$ cat config.mk
export PLATFORM = ihp-sg13g2
export DESIGN_NAME = skinny_sbox8_inv_cms1_pipelined_flat
export DESIGN_NICKNAME = d
export VERILOG_FILES = /design/src/rtl/skinny_sbox_pkg.sv /design/src/rtl/skinny_sbox8_inv_cms1_pipelined_if.sv /design/src/rtl/cms1_sbox8_inv_gadget.sv /design/src/rtl/skinny_sbox8_inv_cms1_pipelined.sv /design/src/flat_wrapper.sv
export SDC_FILE = /design/constraint.sdc
export NUM_CORES = 1
export LEC_CHECK = 0
export BUFFER_PORTS_ARGS = -buffer_cell sg13g2_buf_2
export CORE_UTILIZATION = 58
export DETAILED_ROUTE_END_ITERATION = 8
export PLACE_DENSITY_LB_ADDON = 0.08
export RECOVER_POWER = 25
export REMOVE_ABC_BUFFERS = 1
export SYNTH_ARGS = -nofsm -noshare
export SYNTH_HDL_FRONTEND = slang
export SYNTH_SLANG_ARGS = --single-unit
$ cat constraint.sdc
create_clock -name clk -period 0.95 [get_ports clk]
set_input_delay 0.095 -clock clk [delete_from_list [all_inputs] [get_ports clk]]
set_output_delay 0.095 -clock clk [all_outputs]
set_load 0.01 [all_outputs]
$ cat src/rtl/skinny_sbox_pkg.sv
// Shared constants and share-carrying types for the masked SKINNY 8-bit S-box.
// A shared bit is packed as {share1, share0}.
package skinny_sbox_pkg;

  localparam int SBOX8_RAND_W  = 32;
  localparam int SBOX8_INV_LAT = 4;

  // Offset of each inverse gadget's 4-bit slice within r.
  localparam int RIDX_B3 = 0;
  localparam int RIDX_B5 = 4;
  localparam int RIDX_B7 = 8;
  localparam int RIDX_B2 = 12;
  localparam int RIDX_B1 = 16;
  localparam int RIDX_B0 = 20;
  localparam int RIDX_B6 = 24;
  localparam int RIDX_B4 = 28;

  typedef logic [1:0] shr_t;

  typedef struct packed {
    shr_t o6, o5, o3, o2;
  } fwd1_t;

  typedef struct packed {
    shr_t o6, o2, b7, b5, b3, b2;
  } fwd2_t;

  typedef struct packed {
    shr_t o6, b7, b5, b3, b2, b1, b0;
  } fwd3_t;

  typedef struct packed {
    shr_t b7, b6, b5, b3, b2, b1, b0;
  } fwd4_t;

endpackage

$ cat src/rtl/skinny_sbox8_inv_cms1_pipelined_if.sv
// Datapath bundle of the masked inverse S-box: advance, masked byte in, masked byte out.
interface skinny_sbox8_inv_cms1_pipelined_if;
  import skinny_sbox_pkg::*;

  logic                    en;
  logic                    vi;
  logic [7:0]              si0;
  logic [7:0]              si1;
  logic [SBOX8_RAND_W-1:0] r;
  logic                    vo;
  logic [7:0]              bo0;
  logic [7:0]              bo1;

  modport master (output en, vi, si0, si1, r, input vo, bo0, bo1);
  modport slave  (input en, vi, si0, si1, r, output vo, bo0, bo1);

endinterface

$ cat src/rtl/cms1_sbox8_inv_gadget.sv
// One CMS gadget computing (x NOR y) XOR z on two shares; the refreshed
// cross products and z are registered, and the shares are recombined after the register.
module cms1_sbox8_inv_gadget
  import skinny_sbox_pkg::*;
(
  input  logic       clk,
  input  logic       rst,
  input  logic       en,
  input  shr_t       x,
  input  shr_t       y,
  input  shr_t       z,
  input  logic [3:0] r4,
  output shr_t       q
);

  logic [3:0] g_d, g_q;
  shr_t       z_d, z_q;
  logic       xp0, xp1, yp0, yp1;

  // Inverting share 0 turns the shared AND into a shared NOR.
  always_comb begin
    xp0    = ~x[0];
    xp1    = x[1];
    yp0    = ~y[0];
    yp1    = y[1];
    g_d[0] = (xp0 & yp0) ^ r4[0] ^ r4[1];
    g_d[1] = (xp0 & yp1) ^ r4[1] ^ r4[2];
    g_d[2] = (xp1 & yp0) ^ r4[2] ^ r4[3];
    g_d[3] = (xp1 & yp1) ^ r4[3] ^ r4[0];
    z_d    = z;
  end

  // NOTE: non-blocking assignments make every flop sample pre-edge values, so
  // stage ordering never depends on process scheduling.
  always_ff @(posedge clk) begin
    if (rst) begin
      g_q <= '0;
      z_q <= '0;
    end else if (en) begin
      g_q <= g_d;
      z_q <= z_d;
    end
  end

  assign q = {g_q[2] ^ g_q[3] ^ z_q[1], g_q[0] ^ g_q[1] ^ z_q[0]};

endmodule

$ cat src/rtl/skinny_sbox8_inv_cms1_pipelined.sv
// First-order CMS masked inverse SKINNY 8-bit S-box, four register stages,
// one byte per enabled cycle; owns forwarding registers and the valid chain.
module skinny_sbox8_inv_cms1_pipelined
  import skinny_sbox_pkg::*;
(
  input logic                              clk,
  input logic                              rst,
  skinny_sbox8_inv_cms1_pipelined_if.slave bus
);

  shr_t [7:0] o;
  shr_t       b3, b5, b7, b2, b1, b0, b6, b4;

  fwd1_t s1_d, s1_q;
  fwd2_t s2_d, s2_q;
  fwd3_t s3_d, s3_q;
  fwd4_t s4_d, s4_q;
  logic [SBOX8_INV_LAT-1:0] vld_d, vld_q;

  always_comb begin
    for (int i = 0; i < 8; i++) begin
      o[i] = {bus.si1[i], bus.si0[i]};
    end
  end

  // Stage 1 works directly on the input shares.
  cms1_sbox8_inv_gadget u_g_b3 (.clk, .rst, .en(bus.en), .x(o[7]), .y(o[6]), .z(o[4]),
                                .r4(bus.r[RIDX_B3 +: 4]), .q(b3));
  cms1_sbox8_inv_gadget u_g_b5 (.clk, .rst, .en(bus.en), .x(o[6]), .y(o[5]), .z(o[7]),
                                .r4(bus.r[RIDX_B5 +: 4]), .q(b5));
  cms1_sbox8_inv_gadget u_g_b7 (.clk, .rst, .en(bus.en), .x(o[2]), .y(o[7]), .z(o[1]),
                                .r4(bus.r[RIDX_B7 +: 4]), .q(b7));
  cms1_sbox8_inv_gadget u_g_b2 (.clk, .rst, .en(bus.en), .x(o[3]), .y(o[1]), .z(o[0]),
                                .r4(bus.r[RIDX_B2 +: 4]), .q(b2));

  cms1_sbox8_inv_gadget u_g_b1 (.clk, .rst, .en(bus.en), .x(s1_q.o5), .y(b3), .z(s1_q.o3),
                                .r4(bus.r[RIDX_B1 +: 4]), .q(b1));
  cms1_sbox8_inv_gadget u_g_b0 (.clk, .rst, .en(bus.en), .x(b3), .y(b2), .z(s1_q.o5),
                                .r4(bus.r[RIDX_B0 +: 4]), .q(b0));

  cms1_sbox8_inv_gadget u_g_b6 (.clk, .rst, .en(bus.en), .x(s2_q.b2), .y(b1), .z(s2_q.o2),
                                .r4(bus.r[RIDX_B6 +: 4]), .q(b6));

  cms1_sbox8_inv_gadget u_g_b4 (.clk, .rst, .en(bus.en), .x(s3_q.b7), .y(b6), .z(s3_q.o6),
                                .r4(bus.r[RIDX_B4 +: 4]), .q(b4));

  // NOTE: every field is assigned on every pass through this block, so no
  // latch can be inferred for any next-state value.
  always_comb begin
    s1_d.o6 = o[6];
    s1_d.o5 = o[5];
    s1_d.o3 = o[3];
    s1_d.o2 = o[2];

    s2_d.o6 = s1_q.o6;
    s2_d.o2 = s1_q.o2;
    s2_d.b7 = b7;
    s2_d.b5 = b5;
    s2_d.b3 = b3;
    s2_d.b2 = b2;

    s3_d.o6 = s2_q.o6;
    s3_d.b7 = s2_q.b7;
    s3_d.b5 = s2_q.b5;
    s3_d.b3 = s2_q.b3;
    s3_d.b2 = s2_q.b2;
    s3_d.b1 = b1;
    s3_d.b0 = b0;

    s4_d.b7 = s3_q.b7;
    s4_d.b6 = b6;
    s4_d.b5 = s3_q.b5;
    s4_d.b3 = s3_q.b3;
    s4_d.b2 = s3_q.b2;
    s4_d.b1 = s3_q.b1;
    s4_d.b0 = s3_q.b0;

    vld_d = {vld_q[SBOX8_INV_LAT-2:0], bus.vi};
  end

  // NOTE: data shares are reset along with the valid bits so the outputs read
  // 0x00 after reset instead of leftover masked material from earlier bytes.
  always_ff @(posedge clk) begin
    if (rst) begin
      vld_q <= '0;
      s1_q  <= '0;
      s2_q  <= '0;
      s3_q  <= '0;
      s4_q  <= '0;
    end else if (bus.en) begin
      vld_q <= vld_d;
      s1_q  <= s1_d;
      s2_q  <= s2_d;
      s3_q  <= s3_d;
      s4_q  <= s4_d;
    end
  end

  assign bus.vo  = vld_q[SBOX8_INV_LAT-1];
  assign bus.bo0 = {s4_q.b7[0], s4_q.b6[0], s4_q.b5[0], b4[0],
                    s4_q.b3[0], s4_q.b2[0], s4_q.b1[0], s4_q.b0[0]};
  assign bus.bo1 = {s4_q.b7[1], s4_q.b6[1], s4_q.b5[1], b4[1],
                    s4_q.b3[1], s4_q.b2[1], s4_q.b1[1], s4_q.b0[1]};

endmodule

$ cat src/flat_wrapper.sv
// flat-port wrapper written by rule: the top's interface ports become plain ports
module skinny_sbox8_inv_cms1_pipelined_flat import skinny_sbox_pkg::*;
  (clk, rst, bus_en, bus_vi, bus_si0, bus_si1, bus_r, bus_vo, bus_bo0, bus_bo1);
  skinny_sbox8_inv_cms1_pipelined_if bus_i ();
  input logic clk;
  input logic rst;
  input wire logic [$bits(bus_i.en)-1:0] bus_en;
  input wire logic [$bits(bus_i.vi)-1:0] bus_vi;
  input wire logic [$bits(bus_i.si0)-1:0] bus_si0;
  input wire logic [$bits(bus_i.si1)-1:0] bus_si1;
  input wire logic [$bits(bus_i.r)-1:0] bus_r;
  output wire logic [$bits(bus_i.vo)-1:0] bus_vo;
  output wire logic [$bits(bus_i.bo0)-1:0] bus_bo0;
  output wire logic [$bits(bus_i.bo1)-1:0] bus_bo1;
  assign bus_i.en = bus_en;
  assign bus_i.vi = bus_vi;
  assign bus_i.si0 = bus_si0;
  assign bus_i.si1 = bus_si1;
  assign bus_i.r = bus_r;
  assign bus_vo = bus_i.vo;
  assign bus_bo0 = bus_i.bo0;
  assign bus_bo1 = bus_i.bo1;
  skinny_sbox8_inv_cms1_pipelined u_core (.clk(clk), .rst(rst), .bus(bus_i));
endmodule
==> reports/metrics.yaml, run 1 <==
clock_network:
  clkTransAtPathRegs_ps: 40
  root_buffer: "buf_4"
  insertion_delay_ps: 340
  cts_max_path_buffers: 2
  cts_buffers: 17
  htreeDepth: 4
  tritoncts: "built"
  clock_sinks: 100
synth:
  yosysWarnings: 1
  yosysUniqueCellTypes: 20
  yosys_register_bits: 100
  syn-cell-area_um2: 9710
  ys.flop_type: "dfrbpq_1"
  synth_cells: 602
  seq_area_frac_synth: 0.505
  avgSynthCellArea_um2: 16.1
route:
  firstDrtPassIters: 4
  vias: 4381
  avgRoutedWirePerCell_um: 19.9
  final_antenna_net_count: 0
  wl_um: 17000
  viasPerCell: 5.14
  drt_iter0_markers: 197
  drc: 0
sta:
  drv_fanout: 1
  fmax_mhz: 1040
  setup_viol: 2
  finalCritPeriodShare: 1.01
  worst_clock_skew_ps: 3.48
  slew_violations: 0
  rsz0062_at_grt: "yes"
  fin_crit_ps: 964
  tightest_slew_ps: 251
  slew_headroom: 0.900
  hold_viol: 0
  setup_tns_ps: -21.4
  setup_ws_ps: -13.8
global_route:
  grt_max_degree: 17
  grt_use_total: 0.0880
  grt_pass1_vias: 4501
  grt_pass1_wl_um: 27400
  antenna_found_initial: 0
  grt_overflow: 0
worst_hold_path:
  min_delay_path_depth: 3
  min_to: "u_core.u_g_b6.z_q[0]"
  min_from: "rst"
  min_path_type: "input pin to flop"
setup_path:
  r2r_slack_ps: 0
  critPathKind: "flop to output pin"
  crit_fanout: 2
  worstPathRequired_ps: 850
  r2r-start: "u_core.u_g_b3.g_q[0]"
  cp-start-kind: "flop"
  cp-end-kind: "output pin"
  cp.arrival_ps: 870
  r2r_cells: 5
  reg2reg_to: "u_core.u_g_b1.g_q[2]"
floorplanning:
  die_x_um: 164
  dieArea_um2: 27000
  tap_cells: 0
  initial_utilization: 0.605
  num_io_pins: 69
  coreArea_um2: 16000
  rows: 33
  die_y_um: 164
pwr:
  leakage_nw: 310
  switching_share: 0.182
  peakVddDrop_uv: 9760
  p_clk_frac: 0.244
  switchingPower_mw: 1.76
  pwr-share-seq: 0.633
  internal_power_mw: 7.94
  power.density_nw_per_um2: 801
  p_comb_frac: 0.123
finish:
  final_util: 0.755
  layout-drive-gt1-share: 0.133
  diodes: 0
  fin_nets: 894
  area_growth_pct: 24.8
run:
  maxCapViolCount: 0
place:
  gp_congestion: 0.515
  io_buffers: 68
  pre_cts_slack_ps: -9.05
  place_hpwl_um: 12900
status:
  failed_checks: "max-fanout violations, negative setup slack"
  status: "complete, but fails checks"
==> how the worst max path moves through the flow <==
stage,depth (start not counted),slack [ps],end,start
after floorplan,4,100,u_core.u_g_b0.g_q[0],bus_en
after global placement,4,50,u_core.u_g_b1.g_q[0],u_core.u_g_b3.g_q[0]
after detailed placement,4,-9,u_core.u_g_b1.g_q[0],u_core.u_g_b3.g_q[0]
after CTS,3,-40,bus_bo0[4],u_core.u_g_b4.g_q[1]
after global routing,3,-80,bus_bo1[4],u_core.u_g_b4.g_q[3]
final,3,-10,bus_bo0[4],u_core.u_g_b4.g_q[0]
==> layer usage <==
layer / GRT usage / vias to the layer above / wire (um)
Metal5: 0 / - / 0
Metal4: 0.000848 / 0 / 482
Metal1: - / 2408 / -
Metal2: 0.243 / 1893 / 9940
Metal3: 0.122 / 80 / 6540
==> power groups by stage <==
stage	logic, mW	clock network [mW]	registers, mW
global route	1.32	2.58	6.15
floorplan	0.656	0	6.16
finish	1.20	2.37	6.14
global placement	1.08	0	6.18
CTS	1.18	2.43	6.13
detailed placement	1.11	0	6.19
==> worst max-delay path, stage by stage, from the launching register on <==
cell	delay (ps)
dfrbpq_2	190
xnor2_1	120
xnor2_1	120
buf_2	100
==> cell usage after synthesis, drive strengths merged (13+ instances only) <==
library cell / number / share of area
buf: 36 / 0.033
nand2: 71 / 0.053
nand2b: 70 / 0.065
nand3: 13 / 0.012
nor2: 49 / 0.037
nor2b: 51 / 0.048
dfrbpq: 100 / 0.50
xnor2: 69 / 0.10
a21oi: 92 / 0.086
xor2: 13 / 0.019
==> cells by family after synthesis <==
| logic type | synth area share |
|---|---|
| DFF | 0.505 |
| and+or+nand+nor | 0.241 |
| xor gates and xnor gates | 0.123 |
| buffers and inverters | 0.0376 |
| other | 0.000748 |
| AOI/OAI and AO/OA | 0.0935 |
==> area by class of cell <==
| cell class | instances | area (um2) |
|---|---|---|
| clock inverter | 12 | 65.3 |
| fill | 733 | 3930 |
| timing repair buffer | 158 | 1510 |
| sequential | 100 | 4910 |
| inverter | 8 | 43.5 |
| tie | 100 | 726 |
| multi-input combinational | 457 | 4460 |
| clock buffer | 17 | 392 |
==> layout by cell type (no fill, tap or decap), drive strengths merged, types with 17 or more instances in the layout <==
cell type    count
a21oi           92
nor2b           51
dfrbpq         100
nand2b          70
tiehi          100
inv             20
nor2            49
xnor2           69
dlygate4sd3     17
nand2           71
buf            158
==> sequential cells by signal, summed over array words and instances, names as in the netlist, 7 cells and up <==
name            cells
u_core.bus.bo0      7
u_core.s1_q         8
u_core.s3_q        14
u_core.bus.bo1      7
u_core.s2_q        12
==> through the flow <==
stage / power (mW) / instance area (um2) / instances / hold slack [ps]
finish: 9.70 / 12100 / 852 / 52.9
global placement: 7.26 / 11400 / 794 / 273
floorplan: 6.82 / 10100 / 665 / 148
global route: 10.1 / 12100 / 852 / 40.3
detailed placement: 7.30 / 11400 / 794 / 280
CTS: 9.74 / 12200 / 843 / 25.0
==> what timing repair did <==
item | in CTS | in global routing
setup buffers | 3 | 9
resized for setup | 3 | 10
endpoints found under the hold margin | 17 | 0
endpoints found under the setup margin | 4 | 15
pin swaps | 4 | 21
hold buffers | 17 | 0
Power figures use the tool's default switching activity.
==> run 2, diff against run 1 <==
- CORE_MARGIN: not set -> 35
- clock period: 0.95 -> 0.9 ns (I/O delays scaled with it)
==> run 2 against run 1 <==
  * The flow still finishes with violations (max-fanout violations, negative setup slack)
  * Routed wire length is 5.3% higher
  * Global-route usage fell by 2.8 points
  * Core utilization is 0.65 points higher
  * First-iteration DRC count fell by 11%
  * Clock power up 4%
  * Non-clock buffer count increased by 12
  * Hold slack gained 25 ps
  * Cell count is 1.4% higher
  * Critical path type unchanged
  * Largest cell class unchanged
==> reports/metrics.yaml, run 2 (synthesized netlist as in run 1, its figures left out) <==
status:
  status: "complete, but fails checks"
  failed_checks: "max-fanout violations, negative setup slack"
sta:
  slew_headroom: 0.902  # +0.00227
  drv_fanout: 1  # unchanged
  worst_clock_skew_ps: 3.14  # -0.341 ps
  slew_violations: 0  # unchanged
  finalCritPeriodShare: 1.06
  rsz0062_at_grt: "yes"
  fin_crit_ps: 950
  setup_ws_ps: -49.7  # -35.9 ps
  tightest_slew_ps: 246  # -5.68 ps
  fmax_mhz: 1050
  whs_ps: 77.9  # +25.0 ps
  hold_viol: 0  # unchanged
  setup_viol: 3  # +1
  setup_tns_ps: -85.6  # -64.2 ps
route:
  drc: 0  # unchanged
  drt_iter0_markers: 175  # -11%
  avgRoutedWirePerCell_um: 20.7  # +3.9%
  wl_metal2_um: 10700  # +7.6%
  wl_metal3_um: 6860  # +5.0%
  wl_um: 17900  # +5.3%
  viasPerCell: 5.08  # -1.2%
  final_antenna_net_count: 0  # unchanged
  vias: 4390  # +0.21%
  firstDrtPassIters: 4  # unchanged
  wl_metal4_um: 309  # -36%
clock_network:
  htreeDepth: 4  # unchanged
  tritoncts: "built"
  cts_max_path_buffers: 2  # unchanged
  root_buffer: "buf_4"
  clkTransAtPathRegs_ps: 40  # about the same
  cts_buffers: 17  # unchanged
  insertion_delay_ps: 330  # about the same
  clock_sinks: 100  # unchanged
floorplanning:
  die_x_um: 199  # +21%
  initial_utilization: 0.603  # -0.00225
  num_io_pins: 69  # unchanged
  dieArea_um2: 39700  # +47%
  rows: 33  # unchanged
  die_y_um: 199  # +21%
  coreArea_um2: 16100  # +0.37%
  tap_cells: 0  # unchanged
finish:
  layout_common_cells: "tiehi (100), a21oi_1 (86), dfrbpq_1 (86)"
  layout-drive-gt1-share: 0.148  # +0.0155
  area_growth_pct: 26.4
  final_util: 0.762  # +0.00654
  fin_nets: 906  # +1.3%
  diodes: 0  # unchanged
  final_area_um2: 12300  # +1.2%
  regMostFlops: "u_core.s3_q"
  largest_reg_flops: 14  # unchanged
  stdcell_count: 864  # +1.4%
  fill_cells: 711  # -3.0%
  top_regs: "u_core.s3_q: 14 flops, u_core.s2_q: 12 flops, u_core.s1_q: 8 flops"
  mostFrequentLayoutCell: "tiehi"
setup_path:
  cp-startpoint: "u_core.u_g_b4.g_q[1]"
  crit_fanout: 2  # unchanged
  r2r_cells: 5  # unchanged
  cp-end-kind: "output pin"
  cp-start-kind: "flop"
  r2r-start: "u_core.u_g_b3.g_q[0]"
  worstSetupEndpoint: "bus_bo0[4]"
  cp.arrival_ps: 860  # about the same
  worstPathRequired_ps: 810  # -40 ps
  critPathKind: "flop to output pin"
  r2r_slack_ps: -20  # -20 ps
  reg2reg_to: "u_core.u_g_b1.g_q[0]"
pwr:
  peakVddDrop_uv: 19100  # +96%
  power.density_nw_per_um2: 838  # +4.6%
  leakage_nw: 313  # +1.1%
worst_hold_path:
  min_path_type: "input pin to flop"
  min_from: "bus_r[19]"
global_route:
  grt_pass1_wl_um: 28000  # +2.3%
  grt_use_total: 0.0602  # -0.0278
  grt_max_degree: 17  # unchanged
  antenna_found_initial: 0  # unchanged
  grt_overflow: 0  # unchanged
  grt_pass1_vias: 4461  # -0.89%
run:
  maxCapViolCount: 0  # unchanged
place:
  place_area_um2: 11300  # -0.53%
  gp_congestion: 0.505  # -1.8%
  io_buffers: 68  # unchanged
  dp_cells: 801  # +0.88%
  place_hpwl_um: 14100  # +9.7%
==> run 2: how the worst min path moves through the flow <==
stage,endpoint,slack (ps),cells after the start
3_3_place_gp,u_core.u_g_b2.z_q[1],270,3
4_1_cts,u_core.u_g_b1.g_q[3],60,4
6_report,u_core.u_g_b1.g_q[2],80,4
3_5_place_dp,u_core.u_g_b3.z_q[0],270,3
2_1_floorplan,u_core.bus.bo0[0],140,1
5_1_grt,u_core.u_g_b1.g_q[3],60,4
==> run 2: where the power goes <==
part | internal (mW) | total [mW] | switching, mW
clock network | 1.38 | 2.47 | 1.09
registers | 6.38 | 6.48 | 0.105
logic | 0.680 | 1.32 | 0.645
total | 8.44 | 10.3 | 1.84
==> run 2: per-stage QoR <==
| stage | setup slack [ps] | power [mW] |
|---|---|---|
| floorplan | 59.0 | 7.20 |
| global placement | 18.2 | 7.66 |
| detailed placement | -3.50 | 7.70 |
| CTS | -82.1 | 10.2 |
| global route | -119 | 10.7 |
| finish | -49.7 | 10.3 |
==> run 2: critical path, stage by stage (launching register included) <==
cell	delay, ps
dfrbpq_2	190
xnor2_1	120
xnor2_1	110
buf_2	100
==> run 2: per-layer routing <==
layer / global-route usage / vias to the layer above / share of wire
Metal5: 0 / - / 0
Metal2: 0.163 / 1893 / 0.60
Metal4: 0.000664 / 0 / 0.017
Metal3: 0.0853 / 62 / 0.38
Metal1: - / 2435 / -
==> run 2: final cells by class <==
| type | count | area (um2) | area share |
|---|---|---|---|
| inverters | 8 | 43.5 | 0.00355 |
| clock buffers | 17 | 392 | 0.0320 |
| clock inverters | 12 | 65.3 | 0.00533 |
| repair buffers | 170 | 1630 | 0.133 |
| multi-input cells | 457 | 4480 | 0.365 |
| flip-flops and latches | 100 | 4920 | 0.401 |
| tie cells | 100 | 726 | 0.0592 |
==> run 2: timing repair <==
item | 4_1_cts | 5_1_grt
pin swaps | 7 | 37
setup buffers | 4 | 13
hold buffers | 17 | 0
gates resized for setup | 6 | 19
cloned | 0 | 0
hold endpoints to repair | 17 | 0
setup endpoints to repair | 6 | 24
==> run 3, diff against run 2 <==
- CELL_PAD_IN_SITES_DETAIL_PLACEMENT: not set -> 1
- CELL_PAD_IN_SITES_GLOBAL_PLACEMENT: not set -> 1
- CORE_UTILIZATION: 58 -> 35
==> run 3 against run 2 <==
  * The run still ends with max-fanout violations, negative setup slack unresolved
  * Clock-buffer cell count stayed put
  * Clock power is 66% higher
  * Power is 16% higher
  * Highest routed layer unchanged
  * Largest power group unchanged
==> reports/metrics.yaml, run 3 (synthesized netlist as in run 1, its figures left out) <==
finish:
  stdcell_count: 871  # +0.81%
  layout-drive-gt1-share: 0.162  # +0.0137
  largest_reg_flops: 14  # unchanged
  area_growth_pct: 31.3
  regMostFlops: "u_core.s3_q"
  fill_cells: 1892  # +170%
  top_regs: "u_core.s3_q: 14 flops, u_core.s2_q: 12 flops, u_core.s1_q: 8 flops"
  mostFrequentLayoutCell: "tiehi"
  final_area_um2: 12700  # +3.9%
  fin_nets: 913  # +0.77%
  diodes: 0  # unchanged
  layout_common_cells: "tiehi (100), buf_2 (89), dfrbpq_1 (87)"
setup_path:
  crit_fanout: 4  # +2
  path_cells: "xnor2_1 -> xnor2_1 -> buf_2 -> nand4_1 -> nand3_1"
  cp-start-kind: "flop"
  cp_top_family: "XOR/XNOR gates"
  cp_num_buf_inv: 1  # unchanged
  worstPathRequired_ps: 1090  # +280 ps
  critPathKind: "flop to flop"
  cp.arrival_ps: 1130  # +270 ps
  critPathSlowestCell: "xnor2_1"
  crit_path_max_incr_delay_ps: 200  # about the same
  path_common_cell: "xnor2_1"
  cp-end-kind: "flop"
route:
  wl_um: 20000  # +12%
  drt_iter0_markers: 157  # -10%
  firstDrtPassIters: 4  # unchanged
  drc: 0  # unchanged
  vias: 4341  # -1.1%
  avgRoutedWirePerCell_um: 23.0  # +11%
  wl_metal3_um: 8110  # +18%
  final_antenna_net_count: 0  # unchanged
  viasPerCell: 4.98  # -1.9%
  wl_metal4_um: 243  # -21%
  wl_metal2_um: 11700  # +9.2%
  top_layer_used: "Metal4"
floorplanning:
  dieArea_um2: 55900  # +41%
  die_y_um: 237  # +19%
  initial_utilization: 0.360  # -0.243
  tap_cells: 0  # unchanged
  rows: 43  # +30%
  die_x_um: 237  # +19%
  num_io_pins: 69  # unchanged
  coreArea_um2: 27000  # +68%
pwr:
  power.density_nw_per_um2: 937  # +12%
  peakVddDrop_uv: 13300  # -31%
  leakage_nw: 877  # +180%
global_route:
  grt_overflow: 0  # unchanged
  grt_use_total: 0.0493  # -0.0109
  antenna_found_initial: 0  # unchanged
  grt_max_degree: 17  # unchanged
  grt_pass1_wl_um: 31300  # +12%
  grt_pass1_vias: 4810  # +7.8%
sta:
  finalCritPeriodShare: 1.04  # -0.0165
  fmax_mhz: 1070  # +1.6%
  rsz0062_at_grt: "yes"
  drv_fanout: 1  # unchanged
  whs_ps: 15.8  # -62.1 ps
  tightest_slew_ps: 207  # -38.5 ps
  hold_viol: 0  # unchanged
  worst_clock_skew_ps: 10.9  # +7.80 ps
  slew_violations: 0  # unchanged
  slew_headroom: 0.917  # +0.0154
  setup_ws_ps: -34.9  # +14.9 ps
  fin_crit_ps: 935  # -14.9 ps
  setup_viol: 5  # +2
clock_network:
  clock_sinks: 100  # unchanged
  cts_buffers: 17  # unchanged
  root_buffer: "buf_8"
  clkTransAtPathRegs_ps: 30  # about the same
  tritoncts: "built"
  htreeDepth: 4  # unchanged
  cts_max_path_buffers: 2  # unchanged
  insertion_delay_ps: 310  # -20 ps
place:
  io_buffers: 68  # unchanged
  place_hpwl_um: 16100  # +14%
  gp_congestion: 0.510  # +0.93%
  place_area_um2: 11500  # +1.5%
  dp_cells: 811  # +1.2%
run:
  maxCapViolCount: 0  # unchanged
status:
  status: "complete, but fails checks"
  failed_checks: "max-fanout violations, negative setup slack"
worst_hold_path:
  min_path_type: "input pin to flop"
-- run 3: report_power, final --
group / internal (mW) / switching (mW)
Combinational: 0.688 / 0.669
Sequential: 6.39 / 0.105
Clock: 2.70 / 1.38
Total: 9.78 / 2.15
-- run 3: final timing paths --
path	cells after the start	slack, ps	to	start
min reg2reg	2	290	u_core.bus.bo0[2]	u_core.s3_q[4]
max	5	-30	u_core.u_g_b1.g_q[3]	u_core.u_g_b3.g_q[3]
max reg2reg	5	-30	u_core.u_g_b1.g_q[3]	u_core.u_g_b3.g_q[3]
min	3	20	u_core.u_g_b5.z_q[0]	bus_si0[7]
-- run 3: area by class of cell --
cell class / count / area (um2) / area share
Inverter: 8 / 43.5 / 0.00342
Clock buffer: 17 / 749 / 0.0588
Multi-Input combinational cell: 457 / 4500 / 0.353
Sequential cell: 100 / 4920 / 0.386
Timing Repair Buffer: 177 / 1730 / 0.136
Tie cell: 100 / 726 / 0.0570
Clock inverter: 12 / 65.3 / 0.00513
-- run 3: through the flow --
step / setup WS, ps / total power [mW] / TNS, ps / util
finish: -34.9 / 11.9 / -98.1 / 0.472
global route: -87.9 / 12.4 / -1180 / 0.472
CTS: -51.6 / 12.0 / -170 / 0.469
floorplan: 59.0 / 7.20 / 0 / -
detailed placement: -41.8 / 7.79 / -201 / 0.427
global placement: -67.7 / 7.76 / -204 / 0.427
-- run 3: worst register-to-register path: cells and delay by family (launching register included) --
family / cells / stage delay [ps]
buf+inv: 1 / 140
simple gates: 2 / 160
flops: 1 / 190
xor+xnor: 2 / 330
-- run 3: layer usage --
layer	vias up	GRT usage
Metal1	2446	-
Metal2	1865	0.127
Metal3	30	0.0747
Metal4	0	0.000780
Metal5	-	0
-- run 3: timing repair --
item / in CTS / in global routing
resized for setup: 7 / 21
setup buffers: 8 / 7
pin swaps: 19 / 29
gates cloned: 0 / 0
endpoints found under the setup margin: 8 / 22
hold buffers: 15 / 1
hold endpoints to repair: 15 / 1
